### config.mk
export PLATFORM = ihp-sg13g2
export DESIGN_NAME = msi_cache_ctrl
export DESIGN_NICKNAME = d
export VERILOG_FILES = /design/src/rtl/msi_pkg.sv /design/src/rtl/msi_line_array.sv /design/src/rtl/msi_cache_ctrl.sv
export SDC_FILE = /design/constraint.sdc
export NUM_CORES = 1
export LEC_CHECK = 0
export ABC_CLOCK_PERIOD_IN_PS = 2050
export BUFFER_PORTS_ARGS = -buffer_cell sg13g2_buf_4
export CAP_MARGIN = 0
export CELL_PAD_IN_SITES_DETAIL_PLACEMENT = 1
export CELL_PAD_IN_SITES_GLOBAL_PLACEMENT = 2
export CORE_MARGIN = 20
export CORE_UTILIZATION = 39
export DETAILED_ROUTE_END_ITERATION = 10
export GPL_TIMING_DRIVEN = 0
export PLACE_DENSITY_LB_ADDON = 0.08
export SLEW_MARGIN = 10
export SYNTH_ARGS = -nofsm -noshare
export SYNTH_HDL_FRONTEND = slang
export SYNTH_SLANG_ARGS = --single-unit
### constraint.sdc
create_clock -name clock -period 2.05 [get_ports clock]
set_input_delay 0.1025 -clock clock [delete_from_list [all_inputs] [get_ports clock]]
set_output_delay 0.1025 -clock clock [all_outputs]
set_load 0.01 [all_outputs]
### src/rtl/msi_pkg.sv
// Shared encodings for the MSI cache controller: line states, bus commands,
// controller FSM states and the tag-width helper.
package msi_pkg;

  typedef logic [1:0] line_state_t;
  typedef logic [1:0] bus_cmd_t;

  localparam line_state_t LINE_I = 2'd0;
  localparam line_state_t LINE_S = 2'd1;
  localparam line_state_t LINE_M = 2'd2;

  localparam bus_cmd_t CMD_BUSRD   = 2'd0;
  localparam bus_cmd_t CMD_BUSRDX  = 2'd1;
  localparam bus_cmd_t CMD_BUSUPGR = 2'd2;
  localparam bus_cmd_t CMD_WB      = 2'd3;

  localparam logic [2:0] ST_IDLE    = 3'd0;
  localparam logic [2:0] ST_COMPARE = 3'd1;
  localparam logic [2:0] ST_UPGR    = 3'd2;
  localparam logic [2:0] ST_WB      = 3'd3;
  localparam logic [2:0] ST_FILL    = 3'd4;

  function automatic int tag_width(input int addr_w, input int index_w);
    return addr_w - index_w;
  endfunction

endpackage

### src/rtl/msi_line_array.sv
// Direct-mapped line storage (state/tag/data) with a CPU/fill port, a snoop
// read-modify port with registered responses, and a debug state read port.
module msi_line_array
  import msi_pkg::*;
#(
  parameter int INDEX_W = 1,
  parameter int TAG_W   = 2,
  parameter int DATA_W  = 4
) (
  input  logic               clock,
  input  logic               reset,
  input  logic [INDEX_W-1:0] cpu_index,
  output logic [1:0]         rd_state,
  output logic [TAG_W-1:0]   rd_tag,
  output logic [DATA_W-1:0]  rd_data,
  input  logic               wr_en,
  input  logic [1:0]         wr_state,
  input  logic [TAG_W-1:0]   wr_tag,
  input  logic [DATA_W-1:0]  wr_data,
  input  logic               snoop_valid,
  input  logic [1:0]         snoop_cmd,
  input  logic [INDEX_W-1:0] snoop_index,
  input  logic [TAG_W-1:0]   snoop_tag,
  output logic               snoop_hit,
  output logic               snoop_flush,
  output logic [DATA_W-1:0]  snoop_data,
  input  logic [INDEX_W-1:0] dbg_index,
  output logic [1:0]         dbg_state
);
  localparam int LINES = 1 << INDEX_W;

  line_state_t       state_q [LINES];
  logic [TAG_W-1:0]  tag_q   [LINES];
  logic [DATA_W-1:0] data_q  [LINES];

  line_state_t sn_state, sn_next;
  logic        sn_match, sn_hit, sn_flush;

  assign rd_state  = state_q[cpu_index];
  assign rd_tag    = tag_q[cpu_index];
  assign rd_data   = data_q[cpu_index];
  assign dbg_state = state_q[dbg_index];

  always_comb begin
    sn_state = state_q[snoop_index];
    sn_match = snoop_valid && (sn_state != LINE_I) && (tag_q[snoop_index] == snoop_tag);
    sn_hit   = 1'b0;
    sn_flush = 1'b0;
    sn_next  = sn_state;
    if (sn_match) begin
      case (snoop_cmd)
        CMD_BUSRD: begin
          sn_hit   = 1'b1;
          sn_flush = (sn_state == LINE_M);
          sn_next  = LINE_S;
        end
        CMD_BUSRDX: begin
          sn_hit   = 1'b1;
          sn_flush = (sn_state == LINE_M);
          sn_next  = LINE_I;
        end
        CMD_BUSUPGR: begin
          if (sn_state == LINE_S) begin
            sn_hit  = 1'b1;
            sn_next = LINE_I;
          end
        end
        default: ;
      endcase
    end
  end

  // Snoop update is written first so a same-cycle local write to the line wins.
  always_ff @(posedge clock) begin
    if (reset) begin
      for (int i = 0; i < LINES; i++) begin
        state_q[i] <= LINE_I;
        tag_q[i]   <= '0;
        data_q[i]  <= '0;
      end
      snoop_hit   <= 1'b0;
      snoop_flush <= 1'b0;
      snoop_data  <= '0;
    end else begin
      snoop_hit   <= sn_hit;
      snoop_flush <= sn_flush;
      snoop_data  <= sn_flush ? data_q[snoop_index] : '0;
      if (sn_match) state_q[snoop_index] <= sn_next;
      if (wr_en) begin
        state_q[cpu_index] <= wr_state;
        tag_q[cpu_index]   <= wr_tag;
        data_q[cpu_index]  <= wr_data;
      end
    end
  end

endmodule

### src/rtl/msi_cache_ctrl.sv
// Direct-mapped write-back MSI cache controller: processor handshake, shared
// bus master port and snoop port in front of a common memory.
//
//   state   | meaning
//   IDLE    | waiting for cpu_req; request fields latched on accept
//   COMPARE | tag/state lookup, hits complete here
//   UPGR    | BusUpgr for a write hit on an S line
//   WB      | WriteBack of a modified victim
//   FILL    | BusRd / BusRdX fill, install and complete
module msi_cache_ctrl
  import msi_pkg::*;
#(
  parameter int ADDR_W  = 3,
  parameter int DATA_W  = 4,
  parameter int INDEX_W = 1
) (
  input  logic               clock,
  input  logic               reset,
  input  logic               cpu_req,
  input  logic               cpu_write,
  input  logic [ADDR_W-1:0]  cpu_addr,
  input  logic [DATA_W-1:0]  cpu_wdata,
  output logic               cpu_ready,
  output logic [DATA_W-1:0]  cpu_rdata,
  output logic               bus_req,
  output logic [1:0]         bus_cmd,
  output logic [ADDR_W-1:0]  bus_addr,
  output logic [DATA_W-1:0]  bus_wdata,
  input  logic               bus_ack,
  input  logic [DATA_W-1:0]  bus_rdata,
  input  logic               snoop_valid,
  input  logic [1:0]         snoop_cmd,
  input  logic [ADDR_W-1:0]  snoop_addr,
  output logic               snoop_hit,
  output logic               snoop_flush,
  output logic [DATA_W-1:0]  snoop_data,
  output logic [1:0]         dbg_state,
  input  logic [INDEX_W-1:0] dbg_index
);
  localparam int TAG_W = tag_width(ADDR_W, INDEX_W);

  logic [2:0]         state_q, state_d;
  logic               req_write;
  logic [ADDR_W-1:0]  req_addr;
  logic [DATA_W-1:0]  req_wdata;
  logic [INDEX_W-1:0] req_index;
  logic [TAG_W-1:0]   req_tag;

  line_state_t        rd_state, wr_state;
  logic [TAG_W-1:0]   rd_tag, wr_tag;
  logic [DATA_W-1:0]  rd_data, wr_data;
  logic               wr_en, line_hit;

  assign req_index = req_addr[INDEX_W-1:0];
  assign req_tag   = req_addr[ADDR_W-1:INDEX_W];
  assign line_hit  = (rd_state != LINE_I) && (rd_tag == req_tag);

  msi_line_array #(
    .INDEX_W(INDEX_W),
    .TAG_W  (TAG_W),
    .DATA_W (DATA_W)
  ) u_lines (
    .clock      (clock),
    .reset      (reset),
    .cpu_index  (req_index),
    .rd_state   (rd_state),
    .rd_tag     (rd_tag),
    .rd_data    (rd_data),
    .wr_en      (wr_en),
    .wr_state   (wr_state),
    .wr_tag     (wr_tag),
    .wr_data    (wr_data),
    .snoop_valid(snoop_valid),
    .snoop_cmd  (snoop_cmd),
    .snoop_index(snoop_addr[INDEX_W-1:0]),
    .snoop_tag  (snoop_addr[ADDR_W-1:INDEX_W]),
    .snoop_hit  (snoop_hit),
    .snoop_flush(snoop_flush),
    .snoop_data (snoop_data),
    .dbg_index  (dbg_index),
    .dbg_state  (dbg_state)
  );

  always_ff @(posedge clock) begin
    if (reset) begin
      state_q   <= ST_IDLE;
      req_write <= 1'b0;
      req_addr  <= '0;
      req_wdata <= '0;
    end else begin
      state_q <= state_d;
      if (state_q == ST_IDLE && cpu_req) begin
        req_write <= cpu_write;
        req_addr  <= cpu_addr;
        req_wdata <= cpu_wdata;
      end
    end
  end

  always_comb begin
    state_d   = state_q;
    cpu_ready = 1'b0;
    cpu_rdata = '0;
    bus_req   = 1'b0;
    bus_cmd   = CMD_BUSRD;
    bus_addr  = '0;
    bus_wdata = '0;
    wr_en     = 1'b0;
    wr_state  = rd_state;
    wr_tag    = rd_tag;
    wr_data   = rd_data;
    case (state_q)
      ST_IDLE: if (cpu_req) state_d = ST_COMPARE;
      ST_COMPARE: begin
        if (line_hit && !req_write) begin
          cpu_ready = 1'b1;
          cpu_rdata = rd_data;
          state_d   = ST_IDLE;
        end else if (line_hit && rd_state == LINE_M) begin
          wr_en     = 1'b1;
          wr_data   = req_wdata;
          cpu_ready = 1'b1;
          state_d   = ST_IDLE;
        end else if (line_hit) begin
          state_d = ST_UPGR;
        end else if (rd_state == LINE_M) begin
          state_d = ST_WB;
        end else begin
          state_d = ST_FILL;
        end
      end
      ST_UPGR: begin
        // A snoop that invalidated our S copy turns the upgrade into a full
        // BusRdX; the request drops for this one cycle.
        if (rd_state == LINE_I) begin
          state_d = ST_FILL;
        end else begin
          bus_req  = 1'b1;
          bus_cmd  = CMD_BUSUPGR;
          bus_addr = req_addr;
          if (bus_ack) begin
            wr_en     = 1'b1;
            wr_state  = LINE_M;
            wr_data   = req_wdata;
            cpu_ready = 1'b1;
            state_d   = ST_IDLE;
          end
        end
      end
      ST_WB: begin
        bus_req   = 1'b1;
        bus_cmd   = CMD_WB;
        bus_addr  = {rd_tag, req_index};
        bus_wdata = rd_data;
        if (bus_ack) begin
          wr_en    = 1'b1;
          wr_state = LINE_I;
          state_d  = ST_FILL;
        end
      end
      ST_FILL: begin
        bus_req  = 1'b1;
        bus_cmd  = req_write ? CMD_BUSRDX : CMD_BUSRD;
        bus_addr = req_addr;
        if (bus_ack) begin
          wr_en     = 1'b1;
          wr_tag    = req_tag;
          wr_state  = req_write ? LINE_M : LINE_S;
          wr_data   = req_write ? req_wdata : bus_rdata;
          cpu_ready = 1'b1;
          cpu_rdata = req_write ? '0 : bus_rdata;
          state_d   = ST_IDLE;
        end
      end
      default: state_d = ST_IDLE;
    endcase
  end

endmodule

# After elaboration in Yosys (flattened, before gate mapping)
# Memory sizes are Yosys's and may differ from the RTL's. A register that Yosys moved wholly into a read port is not among the register bits.
# Index checks and enable logic that the tools add are counted.
dict set report totals {
  inputBits 23
  memories 3
  word_cells 121
  reg_bits 13
  output_inout_bits 23
  ramBits 16
}
# memory words width read_ports rd_clocked_by_memory_dff write_ports line_no
set memory_table {}
lappend memory_table {u_lines.data_q 2 4 2 2 2 msi_line_array.sv:34} ;# logic [DATA_W-1:0] data_q [LINES];
lappend memory_table {u_lines.state_q 2 2 3 1 2 msi_line_array.sv:32} ;# line_state_t state_q [LINES];
lappend memory_table {u_lines.tag_q 2 2 2 1 2 msi_line_array.sv:33} ;# logic [TAG_W-1:0] tag_q [LINES];
dict set report op_classes {
  n_eq_ne 13
  mux 76
  n_reduce_logical 21
  bitwise 2
}
# operator count
set ops {}
lappend ops {{4-bit 2-to-1 mux} 11}
lappend ops {{1-bit 2-to-1 mux} 32}
lappend ops {{3-bit 2-to-1 mux} 9}
lappend ops {{2-bit 2-to-1 mux} 13}
lappend ops {{2-bit case mux with 3 select lines} 3}
lappend ops {{3-bit case mux with 5 select lines} 1}
lappend ops {{2-bit OR reduction} 7}
lappend ops {{4-bit case mux with 3 select lines} 1}
lappend ops {{3-bit case mux with 3 select lines} 1}
lappend ops {{4-bit case mux with 2 select lines} 1}
lappend ops {{2-bit equality test (second input constant)} 3}
lappend ops {{3-bit by 2-bit equality test with 1-bit output (second input constant)} 2}
lappend ops {{1-bit logical AND} 6}
lappend ops {{1-bit case mux with 3 select lines} 2}
lappend ops {{2-bit by 1-bit equality test with 1-bit output (second input constant)} 2}
lappend ops {{2-bit equality test} 2}
lappend ops {{2-bit logical NOT} 2}
lappend ops {{2-bit inequality test (second input constant)} 2}
lappend ops {{1-bit case mux with 2 select lines} 2}
lappend ops {{2-bit nonzero test} 2}
lappend ops {{4-bit OR reduction} 1}
lappend ops {{3-bit by 1-bit equality test with 1-bit output (second input constant)} 1}
lappend ops {{3-bit equality test (second input constant)} 1}
lappend ops {{3-bit logical NOT} 1}
lappend ops {{3 further kinds} 4}

# Logic depth before layout (Yosys ltp)
# Gate-level depths: netlist of the first run.
dict set report depth {
  ltp_word 11
  mapped_depth 8
  ltp_nobuf 6
}

# Modules after synthesis
# Synthesis of the first run repeated with hierarchy kept, for this count alone.
dict set report unflattened {
  hier_cells 286
  area_unflattened_um2 4055.0
}
# module area_per_inst_um2 instances cells_each seq_area_each_um2
set modules_own_cells {}
lappend modules_own_cells {msi_line_array 2266.2 1 140 1077.8}
lappend modules_own_cells {msi_cache_ctrl 1788.8 1 146 538.9}

# Worst setup path after synthesis of the first run
# No wires, ideal clock.
dict set report synth_path {
  path_kind {register to register}
  start {reg (tool-made name)}
  end {mem u_lines.state_q[1][1] (netlist bit)}
  arrival_ps 1196
  setup_time_ps 122
  stages_incl_launch_ff 8
  synth_period_minus_slack_ps 1318
  path_buffers 1
  slack_ps 732
  required_ps 1928
  cell_sequence {dfrbpq_1 > buf_16 > nor2_1 > a221oi_1 > or2_2 > nand2_2 > a21oi_2 > mux2_1}
}
# item line_no
set synth_lines {}
lappend synth_lines {{to (decl)} msi_line_array.sv:32}

==> metrics, run 1 <==
status=finished, final reports clean; Post-DP HPWL=7710 µm; Initial DRT Pass Iterations=4; Layout Nets=407; register bit count reported by yosys=34; initial antenna violation count=0; Slew Viols, Final=0; Syn Inst Count=283; Crit Path Max Fanout=8; Placed Instances=373; Worst Skew=0.00928 ns; crit path time final=1.83 ns; CTS tree=built; CTS root buffer=buf_4; Vert. Die Dim=144 µm; drt total wl=9620 µm; CP endpoint kind=output pin; diode count=0; Flop pwr share=a little under two thirds; RSZ-0062 raised after global routing=false; GRT overflow=0; Area Overhead vs Synth=27.2%; antenna-violating nets left=0; net load switching power=0.000284 W; Die Width=144 µm; reg2reg setup slack=0.33 ns; Starting Density=41.5%; final setup vio count=0; CP bufs+invs=5; Global Route Usage Sum=6.50%; Port Buffers=45; Hold-fix buffers, CTS=0; max cap viols=0; proportion of layout cells with a drive suffix above 1=a little under a fifth; class of the worst hold path=in2reg; sequential area share after synthesis=39.4%; n_taps=0; synthesis warning total=1; Setup Buffers After CTS=0; routed length per placed instance=24.8 µm; setup_tns=0 ns; pins over their fanout limit=0; crit path DAT=1.72 ns; DRC=0; average cell area after synthesis=around 15 µm²; Worst Tran Pin Value=roughly 0.40 ns; site row count=26; Slew HR=a little over four fifths; via count=2188; vias per cell=~5.6; global routing's busiest layer=Metal2; TritonCTS Buffers=9; Clock Sinks=34; sw frac=19.5%; Critical Path Start Type=flip-flop; GR Metal2 Demand/Resource=about 16%; Min Hold Slack=between 0.03 and 0.04 ns; RePlAce Congestion=0.514; WHS Endpoint=req_write$_SDFFE_PP0P_; Logic pwr share=about an eighth; I/O pin count=46; period utilization=between 80% and 90%; Layout Cells excl Fill=about 390; FMAX=548 MHz; Clock Latency Late Sink=0.23 ns; H-tree depth=3; Reg2Reg Depth=8; Hold Violations, Final=0; crit path kind=reg2out; Clock power frac=a little under a quarter; cell area after synthesis=4230 µm²; Unique masters post-synth=34; Crit path largest cell delay=0.23 ns; pwr/cell area=~270 nW/µm²; area of the core=just over 10000 µm²; slowest CP cell=dfrbpq_1; vias in the first global route=2327; r2r endpoint=u_lines.state_q[1][1]$_DFFE_PP_; pin count of the biggest net entering global routing=9; critical path cell sequence=buf_16 > buf_1 > nor3_1 > a21oi_1 > buf_1 > nand2_1 > nor3_2 > a21oi_1 > inv_1 > buf_4; Metal3 Use GR=10.5%; die area=20800 µm²; hold path startpoint=cpu_write; clk slew on worst S/H paths=0.05 ns; first-pass GRT wire length=15200 µm; WP data required=a little under 2 ns; Metal4 Usage GRT=0%; Int Pwr=0.00117 W; number of fill cells=737; maximum clock insertion buffer count=2; starting DRC count in detailed routing=67; Hold Path Depth=3; worst vdd ir=2.10 mV; P_leak=291 nW; cell family with most CP delay=buffers and inverters
[stage by stage]
stage | setup WS, ns | power, W | util, % | cell area (µm²)
final | 0.224 | 0.00146 | 52.8 | 5380
after global routing | 0.0471 | 0.00152 | 52.8 | 5380
after CTS | 0.0476 | 0.00147 | 52.7 | 5370
after detailed placement | 0.309 | 0.00112 | 51.1 | 5210
after global placement | 0.462 | 0.00111 | 50.3 | 5120
after floorplan | 0.732 | 0.00105 | - | 4470
[kinds of logic after synthesis]
logic type / after synthesis / share of synthesized area (%)
AND/OR/NAND/NOR: 112 / 23.0
AO/OA/AOI/OAI: 70 / 17.5
flip-flops: 34 / 39.4
buffers and inverters: 36 / 7.29
multiplexers: 26 / 11.2
other: 1 / 0.172
XOR/XNOR: 4 / 1.37
[what timing repair did]
item                                    4_1_cts  5_1_grt
endpoints found under the hold margin         0        0
endpoints found under the setup margin        0        4
resized for setup                             0        1
[Yosys cell counts (all sizes together)]
library cell	count	area (µm²)
dfrbpq	34	1670
a21oi	32	301
nand2	28	207
mux2	26	474
nor2b	23	209
inv	22	120
nor2	19	142
buf	14	189
o21ai	14	127
nor3	12	116
a21o	11	140
a221oi	9	131
and2	8	72.6
nand2b	7	68.9
or2	5	47.2
a22oi	4	43.4
xnor2	4	58.1
nor4	3	32.7
nand3	2	18.1
nand3b	2	25.4
or3	2	25.4
nand4	1	10.9
tiehi	1	7.26
[power groups by stage]
stage	clock (W)	combinational (W)	sequential, W
after global placement	0	0.000171	0.000939
after floorplan	0	0.000111	0.000936
after detailed placement	0	0.000180	0.000939
after global routing	0.000390	0.000199	0.000929
after CTS	0.000362	0.000180	0.000928
final	0.000347	0.000181	0.000928
[metal layers]
layer / vias to the layer above / routed length (µm)
Metal5: - / 0
Metal2: 996 / 5050
Metal3: 18 / 4470
Metal4: 0 / 95
Metal1: 1174 / -
[worst register-to-register path, stage by stage, from the launching register on]
cell and delay, ns:
dfrbpq_1 0.23, buf_16 0.10, buf_1 0.15, mux2_1 0.24
xnor2_1 0.14, nand4_1 0.14, buf_4 0.13, a21oi_2 0.24
mux2_1 0.23
[registers in the layout, summed over array words and instances, names as in the netlist, named ones only]
register / cells
req_addr: 3
u_lines.snoop_data: 4
u_lines.tag_q: 4
u_lines.snoop_flush: 1
req_wdata: 4
u_lines.state_q: 4
req_write: 1
u_lines.snoop_hit: 1
u_lines.data_q: 8
state_q: 3
[how the worst max path moves through the flow]
| stage | slack, ns | to | cells after the start |
|---|---|---|---|
| 2_1_floorplan | 0.73 | u_lines.state_q[1][1]$_DFFE_PP_ | 7 |
| 3_3_place_gp | 0.46 | cpu_rdata[0] | 7 |
| 3_5_place_dp | 0.31 | u_lines.state_q[1][1]$_DFFE_PP_ | 8 |
| 4_1_cts | 0.05 | cpu_rdata[0] | 10 |
| 5_1_grt | 0.05 | cpu_rdata[0] | 10 |
| 6_report | 0.22 | cpu_rdata[0] | 10 |
[area by class of cell]
type | instances | area (µm²) | share of cell area (%)
flip-flops and latches | 34 | 1670 | 31.0
plain buffers | 14 | 189 | 3.51
repair buffers | 57 | 740 | 13.8
clock inverters | 6 | 32.7 | 0.607
inverters | 22 | 120 | 2.23
clock buffers | 9 | 131 | 2.43
multi-input cells | 212 | 2260 | 41.9
tie cells | 34 | 247 | 4.59
[layout by cell type, fill, tap and decap left out, types with 2 or more instances in the layout]
master and instances:
a21o_1 11, a21oi_1 30, a21oi_2 2, a221oi_1 9, a22oi_1 4, and2_1 8, buf_1 18, buf_2 2
buf_4 58, dfrbpq_1 34, inv_1 28, mux2_1 25, nand2_1 27, nand2b_1 6, nand3_1 2, nand3b_1 2
nor2_1 18, nor2b_1 23, nor3_1 10, nor3_2 2, nor4_1 3, o21ai_1 14, or2_1 4, or3_1 2
tiehi 34, xnor2_1 4
Power figures use the tool's default switching activity.
==> run 2, diff against run 1 <==
--- a/config.mk
+++ b/config.mk
@@ -5,13 +5,13 @@
 export SDC_FILE = /design/constraint.sdc
 export NUM_CORES = 1
 export LEC_CHECK = 0
-export ABC_CLOCK_PERIOD_IN_PS = 2050
+export ABC_CLOCK_PERIOD_IN_PS = 2000
 export BUFFER_PORTS_ARGS = -buffer_cell sg13g2_buf_4
 export CAP_MARGIN = 0
 export CELL_PAD_IN_SITES_DETAIL_PLACEMENT = 1
 export CELL_PAD_IN_SITES_GLOBAL_PLACEMENT = 2
 export CORE_MARGIN = 20
-export CORE_UTILIZATION = 39
+export CORE_UTILIZATION = 36
 export DETAILED_ROUTE_END_ITERATION = 10
 export GPL_TIMING_DRIVEN = 0
 export PLACE_DENSITY_LB_ADDON = 0.08
==> constraint.sdc (replaced) <==
create_clock -name clock -period 2 [get_ports clock]
set_input_delay 0.1 -clock clock [delete_from_list [all_inputs] [get_ports clock]]
set_output_delay 0.1 -clock clock [all_outputs]
set_load 0.01 [all_outputs]
==> run 2 against run 1 <==
- non-clock buffer count unchanged
- clock skew decreased by 0.0053 ns
- sequential share of layout area about the same
- clock-buffer cell count unchanged
- first-iteration DRC count increased by 40%
- cell count unchanged
- hold slack improved by 0.0088 ns
- combinational power increased by 3%
- wire length increased by 0.69%
- global-route usage decreased by 0.31 points
- core utilization decreased by 4.0 points
- clock power about the same
- critical endpoint is now cpu_rdata[3]
- largest cell class unchanged
==> metrics, run 2 (synthesis results as in run 1) <==
status=finished, final reports clean; pins over their fanout limit=0 (unchanged); leading cell types in the layout, fill and taps excluded=58 x buf_4, 34 x dfrbpq_1, 34 x tiehi; Die Width=148 µm (+3.0%); Metal4 wire len=186 µm (+96%); Starting Density=38.4% (-3.1 points); Slew HR=83.8% (-0.11 points); vias per cell=5.52 (-2.1%); Crit Path Max Fanout=8 (unchanged); Logic pwr share=12.6% (+0.2 points); die area=22000 µm² (+6.0%); H-tree depth=3 (unchanged); RSZ-0062 raised after global routing=false; crit path kind=reg2out; Largest Register=u_lines.data_q; DRC=0 (unchanged); Metal2 WL=5130 µm (+1.6%); P_leak=346 nW (+19%); setup_tns=0 ns (unchanged); Post-DP HPWL=7820 µm (+1.4%); crit path time final=1.79 ns; Worst Skew=0.00401 ns (-0.00526 ns); clk slew on worst S/H paths=0.04 ns (about the same); vias in the first global route=2265 (-2.7%); diode count=0 (unchanged); Critical Path Start Type=flip-flop; period utilization=89.6%; RePlAce Congestion=0.500 (-2.7%); CTS tree=built; Setup Buffers After CTS=0 (unchanged); starting DRC count in detailed routing=94 (+40%); Metal3 WL=4370 µm (-2.3%); Vert. Die Dim=148 µm (+3.0%); initial antenna violation count=0 (unchanged); Slew Viols, Final=0 (unchanged); via count=2141 (-2.1%); commonest non-fill, non-tap cell in the layout=buf_4; maximum clock insertion buffer count=2 (unchanged); number of fill cells=796 (+8.0%); Layout Nets=407 (unchanged); Initial DRT Pass Iterations=4 (unchanged); Port Buffers=45 (unchanged); class of the worst hold path=in2reg; first-pass GRT wire length=15000 µm (-0.71%); FMAX=558 MHz; max cap viols=0 (unchanged); Placed Instances=373 (unchanged); Layout Cells excl Fill=388 (unchanged); Global Route Usage Sum=6.19% (-0.31 points); antenna-violating nets left=0 (unchanged); GRT overflow=0 (unchanged); Area Overhead vs Synth=27.2% (about the same); max FFs per register=8 (unchanged); pwr/cell area=276 nW/µm² (+2.0%); routed length per placed instance=25.0 µm (+0.69%); sw frac=19.0% (-0.44 points); TritonCTS Buffers=9 (unchanged); WP data required=1.90 ns (-0.05 ns); drt total wl=9690 µm (+0.69%); proportion of layout cells with a drive suffix above 1=18.6% (+0.26 points); Hold Violations, Final=0 (unchanged); site row count=27 (+3.8%); Worst Tran Pin Value=0.407 ns (+0.00284 ns); CTS root buffer=buf_4; Clock Latency Late Sink=0.22 ns (about the same); crit path DAT=1.69 ns (-0.03 ns); n_taps=0 (unchanged); Clock Sinks=34 (unchanged); Int Pwr=0.00120 W (+2.5%); worst vdd ir=2.71 mV (+29%); CP endpoint kind=output pin; final setup vio count=0 (unchanged); area of the core=11000 µm² (+8.2%); I/O pin count=46 (unchanged); Clock power frac=23.3% (-0.6 points); pin count of the biggest net entering global routing=9 (unchanged); net load switching power=0.000283 W (-0.33%); Flop pwr share=64.1% (+0.4 points)
[run 2: final timing paths]
path | startpoint | to | slack [ns] | cells past startpoint
min | cpu_addr[1] | req_addr[1]$_SDFFE_PP0P_ | 0.04 | 3
min reg2reg | req_wdata[3]$_SDFFE_PP0P_ | req_wdata[3]$_SDFFE_PP0P_ | 0.31 | 2
max | flip-flop | cpu_rdata[3] | 0.21 | 9
max reg2reg | flip-flop | u_lines.state_q[0][0]$_DFFE_PP_ | 0.25 | 8
[run 2: worst max-delay path, stage by stage, from the launching register on]
cell	delay, ns
dfrbpq_1	0.23
buf_16	0.10
buf_1	0.16
mux2_2	0.24
xnor2_1	0.12
nand2_1	0.14
nor3_2	0.21
a21oi_1	0.12
inv_1	0.05
buf_4	0.09
[run 2: final cells by class]
cell class              instances  area, µm²  share of cell area [%]
plain buffers                  14        189                    3.51
clock buffers                   9        131                    2.43
clock inverters                 6       32.7                   0.607
inverters                      22        120                    2.23
multi-input cells             212       2260                    41.9
flip-flops and latches         34       1670                    31.0
tie cells                      34        247                    4.59
repair buffers                 57        742                    13.8
[run 2: per-layer routing]
metal	vias to the layer above	part of all wire (%)	global-route usage (%)
Metal1	1167	-	-
Metal2	937	53	15.8
Metal3	37	45	9.74
Metal4	0	1.9	0
Metal5	-	0	0
[run 2: power by group through the flow]
stage               sequential, W  clock [W]  combinational [W]
floorplan                0.000959          0           0.000114
global placement         0.000963          0           0.000177
detailed placement       0.000963          0           0.000186
CTS                      0.000951   0.000362           0.000187
global route             0.000953   0.000387           0.000207
finish                   0.000952   0.000346           0.000187
[run 2: through the flow]
step	setup WS (ns)	hold slack (ns)	power [W]	util (%)	cell area (µm²)
finish	0.209	0.0442	0.00149	48.8	5380
global route	0.0644	0.0185	0.00155	48.8	5380
CTS	0.0245	0.0328	0.00150	48.7	5370
detailed placement	0.244	0.275	0.00115	47.3	5210
global placement	0.384	0.270	0.00114	46.5	5120
floorplan	0.682	0.206	0.00107	-	4470
[run 2: repair_timing]
action | CTS | global route
setup endpoints to repair | 0 | 4
resized for setup | 0 | 2
hold buffers | 0 | 0
==> run 3, diff against run 2 <==
--- a/config.mk
+++ b/config.mk
@@ -15,6 +15,7 @@
 export DETAILED_ROUTE_END_ITERATION = 10
 export GPL_TIMING_DRIVEN = 0
 export PLACE_DENSITY_LB_ADDON = 0.08
+export REMOVE_ABC_BUFFERS = 1
 export SLEW_MARGIN = 10
 export SYNTH_ARGS = -nofsm -noshare
 export SYNTH_HDL_FRONTEND = slang
==> run 3 against run 2 <==
- via count rose by 0.61%
- cell area fell by 1.7%
- combinational power fell by 6%
- clock skew rose by 0.00091 ns
==> metrics, run 3 (synthesis results as in run 1) <==
vias in the first global route=2344 (+3.5%); Vert. Die Dim=148 µm (unchanged); Placed Instances=364 (-2.4%); Worst Skew=0.00492 ns (+0.000906 ns); FMAX=536 MHz (-3.9%); commonest non-fill, non-tap cell in the layout=buf_4; n_taps=0 (unchanged); final setup vio count=0 (unchanged); Tot Pwr=0.00147 W (-0.69%); FF+latch area=1670 µm² (unchanged); Initial DRT Pass Iterations=4 (unchanged); site row count=27 (unchanged); clk slew on worst S/H paths=0.04 ns (about the same); critical path's most frequent cell=buf_1; Global Route Usage Sum=6.53% (+0.34 points); Largest Register=u_lines.data_q; maximum clock insertion buffer count=2 (unchanged); diode count=0 (unchanged); vias per cell=5.61 (+1.7%); WP data required=1.90 ns (about the same); class of the worst hold path=in2reg; CP endpoint kind=output pin; GRT overflow=0 (unchanged); RePlAce Congestion=0.517 (+3.4%); Slew HR=84.8% (+1.0 points); pwr/cell area=279 nW/µm² (+0.98%); period utilization=93.2% (+3.7 points); Layout Nets=403 (-0.98%); crit path DAT=1.76 ns (+0.07 ns); leading cell types in the layout, fill and taps excluded=55 x buf_4, 34 x dfrbpq_1, 34 x tiehi; antenna-violating nets left=0 (unchanged); critical path cell sequence=buf_1 > buf_1 > nor3_1 > a21oi_1 > buf_1 > nand2_1 > nor3_2 > a21oi_1 > inv_1 > buf_4; Die Width=148 µm (unchanged); first-pass GRT wire length=15700 µm (+4.4%); status=finished, final reports clean; CTS tree=built; pins over their fanout limit=0 (unchanged); DRC=0 (unchanged); Clock Latency Late Sink=0.23 ns (about the same); initial antenna violation count=0 (unchanged); Metal3 WL=4390 µm (+0.48%); I/O pin count=46 (unchanged); Starting Density=38.4% (unchanged); slowest CP cell=dfrbpq_1; TritonCTS Buffers=9 (unchanged); drt total wl=10200 µm (+4.9%); proportion of layout cells with a drive suffix above 1=17.7% (-0.85 points); Area Overhead vs Synth=25.1%; Clock Sinks=34 (unchanged); area of the multi-input gates=2260 µm² (unchanged); worst vdd ir=1.29 mV (-52%); crit path kind=reg2out; Port Buffers=45 (unchanged); starting DRC count in detailed routing=116 (+23%); Post-DP HPWL=8100 µm (+3.7%); max cap viols=0 (unchanged); CP bufs+invs=5 (+1); Crit Path Max Fanout=8 (unchanged); Worst Tran Pin Value=0.382 ns (-0.0256 ns); routed length per placed instance=26.5 µm (+6.0%); pin count of the biggest net entering global routing=9 (unchanged); die area=22000 µm² (unchanged); Metal2 WL=5570 µm (+8.4%); Layout Cells excl Fill=384 (-1.0%); H-tree depth=3 (unchanged); via count=2154 (+0.61%); area of the core=11000 µm² (unchanged); number of fill cells=786 (-1.3%); max FFs per register=8 (unchanged); CTS root buffer=buf_4; cell family with most CP delay=buffers and inverters; Hold Violations, Final=0 (unchanged); Crit path largest cell delay=0.20 ns (-0.04 ns); Slew Viols, Final=0 (unchanged); Critical Path Start Type=flip-flop; crit path time final=1.86 ns (+0.0735 ns); Metal4 wire len=210 µm (+13%); P_leak=349 nW (+0.89%)
==> run 3: worst reg2reg max path, stage by stage (launching register included) <==
cell      delay [ns]
dfrbpq_1        0.20
buf_1           0.13
buf_1           0.19
nor3_1          0.08
a21oi_1         0.12
buf_1           0.20
a22oi_1         0.13
o21ai_1         0.25
a21o_1          0.19
mux2_1          0.10
==> run 3: stage by stage <==
| stage | utilization, % | area [µm²] | hold slack, ns | setup TNS [ns] | worst slack (ns) |
|---|---|---|---|---|---|
| 6_report | 48.0 | 5290 | 0.0401 | 0 | 0.135 |
| 5_1_grt | 48.0 | 5290 | 0.0332 | -0.00779 | -0.00731 |
| 4_1_cts | 47.8 | 5270 | 0.0315 | 0 | 0.000472 |
| 3_5_place_dp | 45.9 | 5060 | 0.277 | 0 | 0.0120 |
| 3_3_place_gp | 44.8 | 4930 | 0.272 | -0.482 | -0.0399 |
| 2_1_floorplan | - | 4280 | 0.153 | 0 | 0.444 |
==> run 3: repair_timing <==
item | 4_1_cts | 5_1_grt
setup buffers | 4 | 1
gates resized for setup | 0 | 1
endpoints found under the setup margin | 4 | 17
pin swaps | 2 | 1
hold buffers | 0 | 0
gates cloned | 0 | 0
==> run 3: per-layer routing <==
layer | GRT usage, % | part of all wire (%)
Metal2 | 16.7 | 55
Metal3 | 10.2 | 43
Metal4 | 0 | 2.1
Metal5 | 0 | 0
==> run 3: where the power goes <==
part / total (W) / internal (W) / switching (W)
logic: 0.000175 / 0.0000755 / 0.0000992
clock network: 0.000348 / 0.000174 / 0.000174
registers: 0.000952 / 0.000941 / 0.0000106
total: 0.00147 / 0.00119 / 0.000284
==> run 3: cell type report <==
class                   count  area share [%]
repair buffers             67            15.9
clock buffers               9            2.47
flip-flops and latches     34            31.5
multi-input cells         212            42.6
inverters                  22            2.26
tie cells                  34            4.66
clock inverters             6           0.617
==> run 3: final timing paths <==
kind | startpoint | endpoint | slack, ns | cells past startpoint
worst min-delay path | cpu_wdata[1] | req_wdata[1]$_SDFFE_PP0P_ | 0.04 | 3
worst max-delay path | flip-flop | cpu_rdata[3] | 0.14 | 10
worst max register to register | flip-flop | u_lines.data_q[1][1]$_SDFFCE_PN0P_ | 0.30 | 9
worst min register to register | req_wdata[3]$_SDFFE_PP0P_ | req_wdata[3]$_SDFFE_PP0P_ | 0.31 | 2
